--- src/rtl/sys_reset_sequencer.sv ---
// Sequenced, synchronised block resets for the APB timer, with a software
// warm-reset handshake that shuts stages down in reverse order and then releases them again.
module sys_reset_sequencer #(
  parameter int NUM_STAGES  = 4,
  parameter int STAGE_DELAY = 16,
  parameter int SYNC_STAGES = 2,
  parameter int CNT_W       = 8
) (
  input  logic                  sys_clk,
  input  logic                  sys_reset,
  output logic [NUM_STAGES-1:0] rst_n_out,
  output logic                  ready,
  input  logic                  sw_rst_req,
  output logic                  sw_rst_ack
);

  localparam int IDX_W = (NUM_STAGES > 1) ? $clog2(NUM_STAGES) : 1;

  localparam logic [2:0] ST_IDLE     = 3'd0;
  localparam logic [2:0] ST_RELEASE  = 3'd1;
  localparam logic [2:0] ST_RUN      = 3'd2;
  localparam logic [2:0] ST_SHUTDOWN = 3'd3;
  localparam logic [2:0] ST_HOLD     = 3'd4;

  localparam logic [CNT_W-1:0] CNT_LAST = CNT_W'(STAGE_DELAY - 1);
  localparam logic [IDX_W-1:0] IDX_LAST = IDX_W'(NUM_STAGES - 1);

  logic [SYNC_STAGES-1:0] sync_q, sync_d;
  logic                   sync_ok;

  logic [2:0]            state_q, state_d;
  logic [CNT_W-1:0]      cnt_q, cnt_d;
  logic [IDX_W-1:0]      idx_q, idx_d;
  logic [NUM_STAGES-1:0] rst_n_q, rst_n_d;
  logic                  ready_q, ready_d;
  logic                  ack_q, ack_d;
  logic                  cnt_last;

  // Assertion is asynchronous; only the release edge is synchronised to sys_clk.
  assign sync_d  = {sync_q[SYNC_STAGES-2:0], 1'b1};
  assign sync_ok = sync_q[SYNC_STAGES-1];

  // NOTE: sequential state uses non-blocking assignments so every flop samples pre-edge values.
  always_ff @(posedge sys_clk or negedge sys_reset) begin
    if (!sys_reset) begin
      sync_q <= '0;
    end else begin
      sync_q <= sync_d;
    end
  end

  assign cnt_last = (cnt_q == CNT_LAST);

  always_comb begin
    // NOTE: every variable gets a default first so no path through the case infers a latch.
    state_d = state_q;
    cnt_d   = cnt_q;
    idx_d   = idx_q;
    rst_n_d = rst_n_q;
    ready_d = ready_q;
    ack_d   = ack_q;

    case (state_q)
      ST_IDLE: begin
        rst_n_d = '0;
        ready_d = 1'b0;
        ack_d   = 1'b0;
        if (sync_ok) begin
          state_d = ST_RELEASE;
          cnt_d   = '0;
          idx_d   = '0;
        end
      end

      ST_RELEASE: begin
        if (cnt_last) begin
          rst_n_d[idx_q] = 1'b1;
          cnt_d          = '0;
          if (idx_q == IDX_LAST) begin
            ready_d = 1'b1;
            state_d = ST_RUN;
          end else begin
            idx_d = idx_q + 1'b1;
          end
        end else begin
          cnt_d = cnt_q + 1'b1;
        end
      end

      ST_RUN: begin
        if (sw_rst_req) begin
          state_d = ST_SHUTDOWN;
          ready_d = 1'b0;
          cnt_d   = '0;
          idx_d   = IDX_LAST;
        end
      end

      ST_SHUTDOWN: begin
        // A request dropped here does not abort; HOLD handles the early release.
        if (cnt_last) begin
          rst_n_d[idx_q] = 1'b0;
          cnt_d          = '0;
          if (idx_q == '0) begin
            ack_d   = 1'b1;
            state_d = ST_HOLD;
          end else begin
            idx_d = idx_q - 1'b1;
          end
        end else begin
          cnt_d = cnt_q + 1'b1;
        end
      end

      ST_HOLD: begin
        if (!sw_rst_req) begin
          ack_d   = 1'b0;
          state_d = ST_RELEASE;
          cnt_d   = '0;
          idx_d   = '0;
        end
      end

      default: begin
        state_d = ST_IDLE;
        cnt_d   = '0;
        idx_d   = '0;
        rst_n_d = '0;
        ready_d = 1'b0;
        ack_d   = 1'b0;
      end
    endcase
  end

  always_ff @(posedge sys_clk or negedge sys_reset) begin
    if (!sys_reset) begin
      state_q <= ST_IDLE;
      cnt_q   <= '0;
      idx_q   <= '0;
      rst_n_q <= '0;
      ready_q <= 1'b0;
      ack_q   <= 1'b0;
    end else begin
      state_q <= state_d;
      cnt_q   <= cnt_d;
      idx_q   <= idx_d;
      rst_n_q <= rst_n_d;
      ready_q <= ready_d;
      ack_q   <= ack_d;
    end
  end

  assign rst_n_out  = rst_n_q;
  assign ready      = ready_q;
  assign sw_rst_ack = ack_q;

endmodule

--- config.mk ---
export PLATFORM = ihp-sg13g2
export DESIGN_NAME = sys_reset_sequencer
export DESIGN_NICKNAME = d
export VERILOG_FILES = /design/src/rtl/sys_reset_sequencer.sv
export SDC_FILE = /design/constraint.sdc
export NUM_CORES = 1
export LEC_CHECK = 0
export ABC_AREA = 1
export BUFFER_PORTS_ARGS = -buffer_cell sg13g2_buf_4
export CORE_AREA = 17 17 80 83
export CTS_CLUSTER_DIAMETER = 100
export DETAILED_ROUTE_END_ITERATION = 6
export DIE_AREA = 0 0 97 100
export PLACE_DENSITY_LB_ADDON = 0.3
export SYNTH_ARGS = -nofsm -noshare
export SYNTH_HDL_FRONTEND = slang
export SYNTH_SLANG_ARGS = --single-unit
--- constraint.sdc ---
create_clock -name sys_clk -period 1.2 [get_ports sys_clk]
set_input_delay 0.06 -clock sys_clk [delete_from_list [all_inputs] [get_ports sys_clk]]
set_output_delay 0.06 -clock sys_clk [all_outputs]
set_load 0.05 [all_outputs]
Yosys cells after proc, flatten, opt, wreduce, memory -nomap -nowiden
Index checks and enable logic that the tools add are counted.

storage, ports and cells
  memories kept = 0
  word-level logic and storage cells = 80
  memory bits (read-only) = 0
  output and inout bits = 6
  register bits after elaboration = 21
  input port bits = 3
  bits in latches = 0
  bits in writable memories = 0

operators by class
  muxes and demuxes = 34
  reduce and logical (&&, ||, !) cells = 13
  bitwise logic cells = 6
  add/sub/neg operators = 3
  order comparisons = 2
  shifts and indexed selects = 0
  $mul = 0
  divide/modulo/power cells = 0
  equal/unequal tests = 15

operators by type and width
  cell                                                 count
  2-to-1 mux 8 bit                                     4
  case mux 8 bit (4 select lines)                      1
  2-to-1 mux 3 bit                                     7
  inequality test 2 bit, second input constant         9
  case mux 3 bit (5 select lines)                      1
  2-to-1 mux 2 bit                                     7
  AND reduction 7 bit                                  2
  case mux 4 bit (3 select lines)                      1
  case mux 2 bit (5 select lines)                      1
  adder 8 x 1 -> 8 bit, second input constant          1
  equality test 8 x 4 -> 1 bit, second input constant  1
  2-to-1 mux 4 bit                                     2
  AND reduction 4 bit                                  2
  OR reduction 2 bit                                   4
  2-to-1 mux 1 bit                                     7
  equality test 3 x 2 -> 1 bit, second input constant  2
  case mux 1 bit (3 select lines)                      2
  AND reduction 3 bit                                  2
  bitwise AND 4 bit                                    1
  inverter 4 bit                                       1
  bitwise OR 4 bit                                     1
  equality test 3 x 1 -> 1 bit, second input constant  1
  equality test 3 bit, second input constant           1
  logical NOT 3 bit                                    1
  9 further kinds                                      11

Depth between registers and ports, before layout
Gate-level depths: netlist of run 1.

  word-level depth = 8
  gate-level depth with buffers = 10

Worst setup path before layout of run 1
Ideal clock, no wire load.

  kind = register to register
  start = register state_q[1]
  end = register cnt_q[1]
  path slack = 0.237 ns
  cell stages (with the launch flop) = 9
  arrival = 0.842 ns
  setup time = 0.121 ns
  path buffers = 1
  clock period less this slack = 0.963 ns
  data required time = 1.079 ns
  cell sequence = dfrbpq_1 -> inv_2 -> nor3_1 -> nand2_1 -> nand3_1 -> buf_2 -> nor2_2 -> xnor2_1 -> nor2_1

on the way
  word-level cells in the longest chain between the ends = 3

RTL lines
  element                                                                        RTL line  RTL
  from (decl)                                                                    31        logic [2:0] state_q, state_d;
  from (signal assigned)                                                         144       state_q <= state_d;
  equality test 3 x 2 -> 1 bit, or another cell as far along                     63        case (state_q)
  OR reduction 2 bit (no line) / inequality test 2 bit (equally long branches)   --
  case mux 8 bit (4 select lines) / AND reduction 3 bit (equally long branches)  --
  to (signal assigned)                                                           145       cnt_q <= cnt_d;
  to (decl)                                                                      32        logic [CNT_W-1:0] cnt_q, cnt_d;

Parallel ways exist; a longest one is shown, timed or not.
A chain may end at the register's enable or synchronous reset.

Final worst setup path of run 1
  start = register state_q[0]
  end = register state_q[0]

on the way
  word-level cells in the longest chain between the ends = 3

RTL lines
  element                                                     RTL line
  equality test 3 x 2 -> 1 bit, or another cell as far along  63
  inequality test 2 bit (no line)                             --
  AND reduction 7 bit (no line)                               --

Parallel ways exist; a longest one is shown, timed or not.

==> metrics.csv, run 1 <==
stage,metric,value,unit
floorplanning,die width,97,microns
layout,# diodes,0,
power_and_ir_drop,"Power, Total",0.00253,W
power_and_ir_drop,VDD IR max,13.3,mV
timing,Worst Clk Skew,9.85,ps
clock_tree,Num Clock Sinks,21,
layout,area grow syn2layout,11.2,%
layout,Final Util,0.618,
critical_path,"Data arrival, critical path",1160,ps
clock_tree,Clock Path Buffers,2,
clock_tree,Root Driver,buf_2,
critical_path,CP required,1270,ps
power_and_ir_drop,P_leak,101,nW
route,Detailed Routing Iterations Pass 1,4,
clock_tree,CTS Buf Count,5,
route,post-detailed-route count of antenna-violating nets,0,
critical_path,crit end category,register,
global_routing,grt ovf,0,
power_and_ir_drop,Switching Share,0.353,
logic_synthesis,"Seq/Total Area, Yosys",0.490,
floorplanning,# Taps,0,
placed_design,dpl ws,56.2,ps
logic_synthesis,Post-Syn Nets,153,
timing,Hold Fails Final Rpt,0,
timing,worst hold slack,60.1,ps
floorplanning,core area,0.00377,sq mm
clock_tree,clk slew on worst S/H paths,70,ps
global_routing,GRT Metal3 Usage,0.0820,
timing,Max-Slew Margin vs Limit,0.902,
timing,post-route setup slack,109,ps
floorplanning,Starting Density,0.556,
floorplanning,Die Ht,100,microns
logic_synthesis,Yosys reg bits,21,
power_and_ir_drop,sequential share of power,0.514,
critical_path,Crit Path Category,register to register,
global_routing,Metal2 Use GR,0.134,
critical_path,CP Launch Type,register,
critical_path,crit-path max FO,5,
route,final WL,3300,microns
timing,final worst path period share,0.909,
timing,maximum clock frequency,917,MHz
status,status,completed,
global_routing,largest net degree at the start of global routing,9,
route,DRC Markers,0,
layout,share of cells above drive strength 1,0.174,
floorplanning,I/O Pins,9,
logic_synthesis,post-synth cell types,22,
timing,Total Negative Setup Slacks,0,ps
global_routing,first-pass GRT wire length,5470,microns
layout,most frequent cells in the layout,"nand2_1 (39), dfrbpq_1 (20), inv_1 (18)",
layout,"commonest non-fill, non-tap cell in the layout",nand2_1,
logic_synthesis,"Top FF cell, synth",dfrbpq_1,
route,DR vias/cell,5.90,
power_and_ir_drop,Int Pwr,0.00164,W
timing,Max Slew Vio Count,0,
logic_synthesis,cell area after synthesis,0.00210,sq mm
global_routing,GRT Metal4 Usage,0,
global_routing,initial antenna violation count,0,
timing,max-fanout violation count,0,
logic_synthesis,Yosys warnings,1,
clock_tree,H-tree levels,2,
layout,# nets final,174,
power_and_ir_drop,NetSw,0.000895,W
route,Vias,1015,
placed_design,GPL Wtd Cong,0.456,
clock_tree,CTS tree,done,
clock_tree,cts hold-fix bufs,0,
route,DRT iter0 DRCs,118,
min_path,Worst Hold Class,input pin to async pin,
global_routing,vias in the first global route,1009,
clock_tree,clock latency on the worst-skew pair,200,ps
route,WL/cell,19.2,microns
timing,Slew @ Worst Pin,246,ps
power_and_ir_drop,Clk pwr share,0.096,
logic_synthesis,Mapped Cells,150,
power_and_ir_drop,Power Density,1090,mW/mm^2
timing,Final setup violation count,0,
power_and_ir_drop,combinational fraction of design power,0.390,
placed_design,DP HPWL,2490,microns
logic_synthesis,Syn Area/Cell,14.0,sq um
timing,min Tclk post-route,1090,ps
placed_design,Port Buffers,8,
floorplanning,overall die area,0.00970,sq mm
job,MaxCap Viol Count,0,
global_routing,grt peak-use layer,Metal2,
floorplanning,Rows,16,
global_routing,Total Routing Usage GR,0.0520,
-- through the flow --
step / area [sq um] / instances
6_report: 2330 / 172
3_3_place_gp: 2240 / 162
5_1_grt: 2330 / 172
4_1_cts: 2300 / 170
2_1_floorplan: 2100 / 150
3_5_place_dp: 2240 / 162
-- final timing paths --
kind / from / to / slack, ps / cells past startpoint
max reg2reg: state_q[0]$_DFFE_PN0P_ / state_q[0]$_DFFE_PN0P_ / 110 / 8
max: state_q[0]$_DFFE_PN0P_ / state_q[0]$_DFFE_PN0P_ / 110 / 8
min: sys_reset / state_q[1]$_DFFE_PN0P_ / 60 / 1
max in group asynchronous: sys_reset / state_q[2]$_DFFE_PN0P_ / 840 / 2
min reg2reg: sync_q[0]$_DFF_PN0_ / sync_q[1]$_DFF_PN0_ / 210 / 0
min in group sys_clk: sw_rst_req / state_q[2]$_DFFE_PN0P_ / 90 / 3
-- power by group through the flow --
| stage | Combinational (W) | Sequential (W) | Clock [W] |
|---|---|---|---|
| 3_5_place_dp | 0.000935 | 0.00132 | 0 |
| 2_1_floorplan | 0.000633 | 0.00137 | 0 |
| 5_1_grt | 0.00111 | 0.00132 | 0.000282 |
| 6_report | 0.000988 | 0.00130 | 0.000244 |
| 4_1_cts | 0.000949 | 0.00130 | 0.000255 |
| 3_3_place_gp | 0.000922 | 0.00131 | 0 |
-- per-layer routing --
metal   vias up  wire length [microns]  share of wire
Metal1      540                      -              -
Metal2      459                   1790           0.54
Metal3       16                   1430           0.43
Metal4        0                     76          0.023
Metal5        -                      0              0
-- state kept, by name, indices dropped and copies added, names as in the netlist --
signal	cells
cnt_q	8
idx_q	2
ready	1
rst_n_out	4
state_q	3
sw_rst_ack	1
sync_q	2
-- critical path, stage by stage (launching register included) --
cell      delay (ps)
dfrbpq_1         230
inv_1             60
nor2_2           150
nand2_2          100
o21ai_1          180
nor2b_2           90
nand3_1           70
nand2_1           50
nand2_1           40
-- synthesized netlist by cell type, types with 2 or more instances --
cell type,number,share of area
nor2_1,13,0.045
nand3_1,13,0.056
inv_1,15,0.039
inv_2,2,0.0069
nand2_2,5,0.026
nor3_1,4,0.017
nor2_2,4,0.021
nor2b_1,2,0.0087
nand4_1,4,0.021
nand2b_1,2,0.0087
nand2_1,39,0.13
nand3b_1,2,0.012
a21oi_1,7,0.030
o21ai_1,9,0.039
dfrbpq_1,21,0.49
xnor2_1,2,0.014
-- kinds of logic (layout without fill, tap and decap cells) --
| kind of cell | count (synthesis) | in the layout | share of synthesized area |
|---|---|---|---|
| compound gates | 18 | 18 | 0.0822 |
| xor+xnor | 2 | 2 | 0.0138 |
| buf+inv | 19 | 41 | 0.0554 |
| flops | 21 | 21 | 0.490 |
| other cells | 1 | 1 | 0.00346 |
| simple gates | 89 | 89 | 0.355 |
-- what timing repair did --
item | CTS | global route
setup buffers | 0 | 2
setup endpoints to repair | 0 | 11
resized for setup | 0 | 4
-- area by class of cell --
class / instances / area, sq um
tie: 1 / 7.26
timing repair buffer: 15 / 167
fill: 201 / 1440
sequential: 21 / 1030
clock buffer: 5 / 45.4
multi-input combinational: 109 / 960
clock inverter: 3 / 16.3
inverter: 18 / 107
No activity file was read; power rests on OpenSTA's default activity.
==> inputs of run 2 (changes only) <==
--- a/config.mk
+++ b/config.mk
@@ -12,6 +12,7 @@
 export DETAILED_ROUTE_END_ITERATION = 6
 export DIE_AREA = 0 0 97 100
 export PLACE_DENSITY_LB_ADDON = 0.3
+export RECOVER_POWER = 100
 export SYNTH_ARGS = -nofsm -noshare
 export SYNTH_HDL_FRONTEND = slang
 export SYNTH_SLANG_ARGS = --single-unit
==> metrics.csv, run 2 (synthesis results as in run 1) <==
stage,metric,value,unit,change
timing,final worst path period share,0.899,,-0.00968
global_routing,vias in the first global route,1009,,unchanged
floorplanning,# Taps,0,,unchanged
route,DRC Markers,0,,unchanged
placed_design,DP HPWL,2490,microns,unchanged
placed_design,placed cell count,162,,unchanged
clock_tree,Root Driver,buf_2,,
floorplanning,Die Ht,100,microns,unchanged
route,Vias,1017,,+0.20%
route,Detailed Routing Iterations Pass 1,4,,unchanged
placed_design,dpl ws,56.2,ps,unchanged
clock_tree,Num Clock Sinks,21,,unchanged
timing,maximum clock frequency,927,MHz,+1.1%
layout,register area,0.00103,sq mm,unchanged
layout,share of cells above drive strength 1,0.134,,-0.0407
layout,fillers,205,,+2.0%
clock_tree,Clock Path Buffers,2,,unchanged
route,post-detailed-route count of antenna-violating nets,0,,unchanged
timing,min Tclk post-route,1080,ps,-11.6 ps
timing,Final setup violation count,0,,unchanged
layout,Final Util,0.605,,-0.0135
critical_path,"Data arrival, critical path",1150,ps,about the same
global_routing,largest net degree at the start of global routing,9,,unchanged
floorplanning,Rows,16,,unchanged
layout,"commonest non-fill, non-tap cell in the layout",nand2_1,,
route,final WL,3280,microns,-0.61%
route,WL/cell,19.1,microns,-0.61%
placed_design,Port Buffers,8,,unchanged
status,status,completed,,
clock_tree,cts hold-fix bufs,0,,unchanged
global_routing,initial antenna violation count,0,,unchanged
layout,max FFs per register,8,,unchanged
floorplanning,overall die area,0.00970,sq mm,unchanged
route,DR vias/cell,5.91,,+0.20%
layout,Top reg by flops,cnt_q,,
timing,Slew @ Worst Pin,245,ps,-1.00 ps
timing,Max-Slew Margin vs Limit,0.902,,about the same
clock_tree,CTS Buf Count,5,,unchanged
clock_tree,CTS tree,done,,
route,DRT iter0 DRCs,117,,-0.85%
global_routing,Total Routing Usage GR,0.0520,,unchanged
job,MaxCap Viol Count,0,,unchanged
layout,most frequent cells in the layout,"nand2_1 (39), dfrbpq_1 (20), inv_1 (18)",,
timing,Worst Clk Skew,10.1,ps,+0.235 ps
floorplanning,core area,0.00377,sq mm,unchanged
clock_tree,clock latency on the worst-skew pair,200,ps,about the same
min_path,Worst Hold Class,input pin to register,,
floorplanning,die width,97,microns,unchanged
timing,worst hold slack,93.4,ps,+33.3 ps
global_routing,grt ovf,0,,unchanged
floorplanning,I/O Pins,9,,unchanged
timing,Hold Fails Final Rpt,0,,unchanged
timing,Max Slew Vio Count,0,,unchanged
timing,max-fanout violation count,0,,unchanged
critical_path,CP required,1270,ps,about the same
power_and_ir_drop,"Power, Total",0.00249,W,-1.6%
clock_tree,H-tree levels,2,,unchanged
clock_tree,clk slew on worst S/H paths,60,ps,about the same
global_routing,first-pass GRT wire length,5470,microns,unchanged
layout,# nets final,174,,unchanged
power_and_ir_drop,P_leak,102,nW,+1.4%
critical_path,CP Launch Type,register,,
layout,area of the multi-input gates,960,sq um,unchanged
power_and_ir_drop,VDD IR max,8.83,mV,-34%
critical_path,crit end category,register,,
power_and_ir_drop,Power Density,1090,mW/mm^2,+0.59%
layout,Finished Layout Cells,172,,unchanged
layout,area grow syn2layout,8.82,%,
placed_design,GPL Wtd Cong,0.456,,unchanged
layout,# diodes,0,,unchanged
critical_path,Crit Path Category,register to register,,
critical_path,crit-path max FO,5,,unchanged
floorplanning,Starting Density,0.556,,unchanged
timing,post-route setup slack,121,ps,+11.6 ps
==> run 2: final timing paths <==
| path | startpoint | to | slack [ps] | cells past startpoint |
|---|---|---|---|---|
| hold / removal | sw_rst_req | state_q[2]$_DFFE_PN0P_ | 90 | 3 |
| setup reg to reg | state_q[0]$_DFFE_PN0P_ | state_q[0]$_DFFE_PN0P_ | 120 | 8 |
| max in group asynchronous | sys_reset | state_q[2]$_DFFE_PN0P_ | 740 | 2 |
| hold reg to reg | sync_q[0]$_DFF_PN0_ | sync_q[1]$_DFF_PN0_ | 210 | 0 |
| setup / recovery | state_q[0]$_DFFE_PN0P_ | state_q[0]$_DFFE_PN0P_ | 120 | 8 |
| min in group asynchronous | sys_reset | state_q[1]$_DFFE_PN0P_ | 160 | 1 |
==> run 2: area by class of cell <==
cell class	count	share of cell area
multi-input combinational	109	0.421
inverter	18	0.0469
timing repair buffer	15	0.0509
tie	1	0.00318
clock buffer	5	0.0199
clock inverter	3	0.00715
sequential	21	0.452
==> run 2: timing repair <==
action                                  CTS  global route
endpoints found under the setup margin    0            11
gates resized for setup                   0             4
setup buffers                             0             2
==> run 2: critical path, cell delays in order (launching register included) <==
cell,delay (ps)
dfrbpq_1,240
inv_1,60
nor2_2,150
nand2_2,100
o21ai_1,180
nor2b_2,90
nand3_1,60
nand2_1,50
nand2_1,40
==> run 2: stage by stage <==
step           setup TNS, ps  instance area [sq um]
2_1_floorplan              0                   2100
3_3_place_gp               0                   2240
3_5_place_dp               0                   2240
4_1_cts                    0                   2300
5_1_grt                -4.00                   2280
6_report                   0                   2280
==> run 2: layer usage <==
layer   vias up  GRT usage  wire (microns)
Metal3       27     0.0820            1410
Metal2      448      0.134            1710
Metal4        0          0             160
Metal1      542          -               -
Metal5        -          0               0
==> run 2: power by group <==
part	internal, W	switching [W]
clock network	0.0000908	0.000153
registers	0.00120	0.000102
logic	0.000317	0.000633
total	0.00160	0.000889
==> inputs of run 3 (changes only) <==
--- a/config.mk
+++ b/config.mk
@@ -6,13 +6,14 @@
 export NUM_CORES = 1
 export LEC_CHECK = 0
 export ABC_AREA = 1
-export BUFFER_PORTS_ARGS = -buffer_cell sg13g2_buf_4
+export BUFFER_PORTS_ARGS = -buffer_cell sg13g2_buf_2
 export CORE_AREA = 17 17 80 83
 export CTS_CLUSTER_DIAMETER = 100
 export DETAILED_ROUTE_END_ITERATION = 6
 export DIE_AREA = 0 0 97 100
 export PLACE_DENSITY_LB_ADDON = 0.3
 export RECOVER_POWER = 100
+export SETUP_SLACK_MARGIN = 0.3
 export SYNTH_ARGS = -nofsm -noshare
 export SYNTH_HDL_FRONTEND = slang
 export SYNTH_SLANG_ARGS = --single-unit
==> metrics.csv, run 3 (synthesis results as in run 1) <==
stage,metric,value,unit,change
status,status,completed,,
job,MaxCap Viol Count,0,,unchanged
route,WL/cell,20.8,microns,+8.9%
clock_tree,Clock Path Buffers,2,,unchanged
timing,Max-Slew Margin vs Limit,0.908,,+0.00547
global_routing,initial antenna violation count,0,,unchanged
timing,maximum clock frequency,897,MHz,-3.2%
layout,# nets final,217,,+25%
critical_path,crit end category,register,,
route,DR WL Metal4,446,microns,+180%
min_path,Worst Hold Class,input pin to async pin,,
layout,# diodes,0,,unchanged
timing,Slew @ Worst Pin,231,ps,-13.7 ps
layout,area of the multi-input gates,0.00101,sq mm,+5.5%
route,DRT iter0 DRCs,161,,+38%
layout,register area,0.00104,sq mm,+1.1%
timing,Worst Clk Skew,16.6,ps,+6.56 ps
floorplanning,Starting Density,0.556,,unchanged
clock_tree,clk slew on worst S/H paths,70,ps,about the same
layout,most frequent cells in the layout,"buf_1 (46), nand2_1 (31), buf_2 (16)",,
clock_tree,Num Clock Sinks,21,,unchanged
floorplanning,overall die area,0.00970,sq mm,unchanged
power_and_ir_drop,Power Density,1070,mW/mm^2,-2.3%
global_routing,first-pass GRT wire length,6240,microns,+14%
route,wl on Metal2,2290,microns,+34%
placed_design,placed cell count,161,,-0.62%
global_routing,grt ovf,0,,unchanged
route,Detailed Routing Iterations Pass 1,4,,unchanged
clock_tree,H-tree levels,2,,unchanged
layout,Finished Layout Cells,215,,+25%
critical_path,Reg2Reg Setup Slack,90,ps,-40 ps
floorplanning,# Taps,0,,unchanged
layout,area grow syn2layout,28.7,%,
critical_path,CP Buf/Inv Count,3,,+2
route,DR vias/cell,5.87,,-0.65%
critical_path,Crit path max-delay family,simple AND/OR/NAND/NOR gates,,
placed_design,Port Buffers,8,,unchanged
critical_path,Crit Path Category,register to register,,
timing,final worst path period share,0.929,,+0.0294
critical_path,CP required,1270,ps,about the same
timing,Hold Fails Final Rpt,0,,unchanged
placed_design,GPL Wtd Cong,0.472,,+3.4%
floorplanning,I/O Pins,9,,unchanged
floorplanning,Die Ht,100,microns,unchanged
timing,RSZ-0062 raised after global routing,true,,
placed_design,DP HPWL,2390,microns,-4.3%
timing,Max Slew Vio Count,0,,unchanged
route,final WL,4460,microns,+36%
critical_path,CP Launch Type,register,,
layout,Top reg by flops,cnt_q,,
global_routing,vias in the first global route,1100,,+9.0%
layout,fillers,171,,-17%
timing,Total Negative Setup Slacks,0,ps,unchanged
critical_path,slowest CP cell,dfrbpq_2,,
timing,max-fanout violation count,0,,unchanged
route,WL Metal3,1720,microns,+22%
power_and_ir_drop,P_leak,83.8,nW,-18%
critical_path,critical-path cell list,buf_2 > nor3_1 > nand2_2 > nand3_1 > buf_8 > buf_1 > a21oi_1 > nor2_2,,
global_routing,Total Routing Usage GR,0.0604,,+0.00836
clock_tree,Root Driver,buf_2,,
critical_path,reg2reg start,state_q[0]$_DFFE_PN0P_,,
layout,"commonest non-fill, non-tap cell in the layout",buf_1,,
timing,min Tclk post-route,1110,ps,+35.3 ps
layout,share of cells above drive strength 1,0.270,,+0.136
critical_path,max incr delay on CP,220,ps,-20 ps
power_and_ir_drop,VDD IR max,21.0,mV,+140%
timing,Final setup violation count,0,,unchanged
critical_path,Setup crit start,state_q[0]$_DFFE_PN0P_,,
power_and_ir_drop,"Power, Total",0.00288,W,+16%
clock_tree,CTS tree,done,,
critical_path,Reg2Reg Depth,8,,unchanged
layout,max FFs per register,8,,unchanged
floorplanning,die width,97,microns,unchanged
critical_path,crit-path max FO,6,,+1
route,post-detailed-route count of antenna-violating nets,0,,unchanged
critical_path,worst r2r dst,cnt_q[5]$_DFFE_PN0P_,,
critical_path,"Data arrival, critical path",1190,ps,+40 ps
timing,worst hold slack,140,ps,+47.0 ps
floorplanning,Rows,16,,unchanged
route,DRC Markers,0,,unchanged
route,Vias,1263,,+24%
floorplanning,core area,0.00377,sq mm,unchanged
clock_tree,CTS Buf Count,5,,unchanged
clock_tree,clock latency on the worst-skew pair,200,ps,about the same
global_routing,largest net degree at the start of global routing,9,,unchanged
-- run 3: stage by stage --
stage	utilization	area, sq um	worst slack, ps
floorplan	-	2110	258
global placement	0.584	2200	125
detailed placement	0.584	2200	80.1
CTS	0.678	2560	225
global route	0.715	2700	0.150
finish	0.715	2700	85.6
-- run 3: where the power goes --
part	internal, W	total (W)	switching, W
Combinational	0.000515	0.00131	0.000797
Clock	0.0000910	0.000253	0.000162
Sequential	0.00121	0.00132	0.000106
-- run 3: how the worst max path moves through the flow --
stage	end	cells past startpoint	slack [ps]
after floorplan	state_q[0]$_DFFE_PN0P_	8	260
after global placement	idx_q[0]$_DFFE_PN0P_	7	120
after detailed placement	idx_q[0]$_DFFE_PN0P_	8	80
after CTS	cnt_q[7]$_DFFE_PN0P_	8	220
after global routing	cnt_q[5]$_DFFE_PN0P_	8	0.2
final	cnt_q[5]$_DFFE_PN0P_	8	90
-- run 3: final cells by class --
type	instances	share of cell area
multi-input combinational	109	0.375
timing repair buffer	58	0.169
sequential	21	0.386
tie	1	0.00269
clock inverter	3	0.00605
inverter	18	0.0444
clock buffer	5	0.0168
-- run 3: metal layers --
metal,vias to the layer above,track usage,share of wire
Metal3,70,0.0832,0.38
Metal2,567,0.167,0.51
Metal5,-,0,0.0034
Metal4,2,0.00533,0.10
Metal1,624,-,-
-- run 3: what timing repair did --
| action | CTS | global route |
|---|---|---|
| setup buffers | 29 | 17 |
| hold buffers | 0 | 0 |
| endpoints found under the hold margin | 0 | 0 |
| endpoints found under the setup margin | 19 | 19 |
| pin swaps | 13 | 14 |
| resized for setup | 18 | 19 |
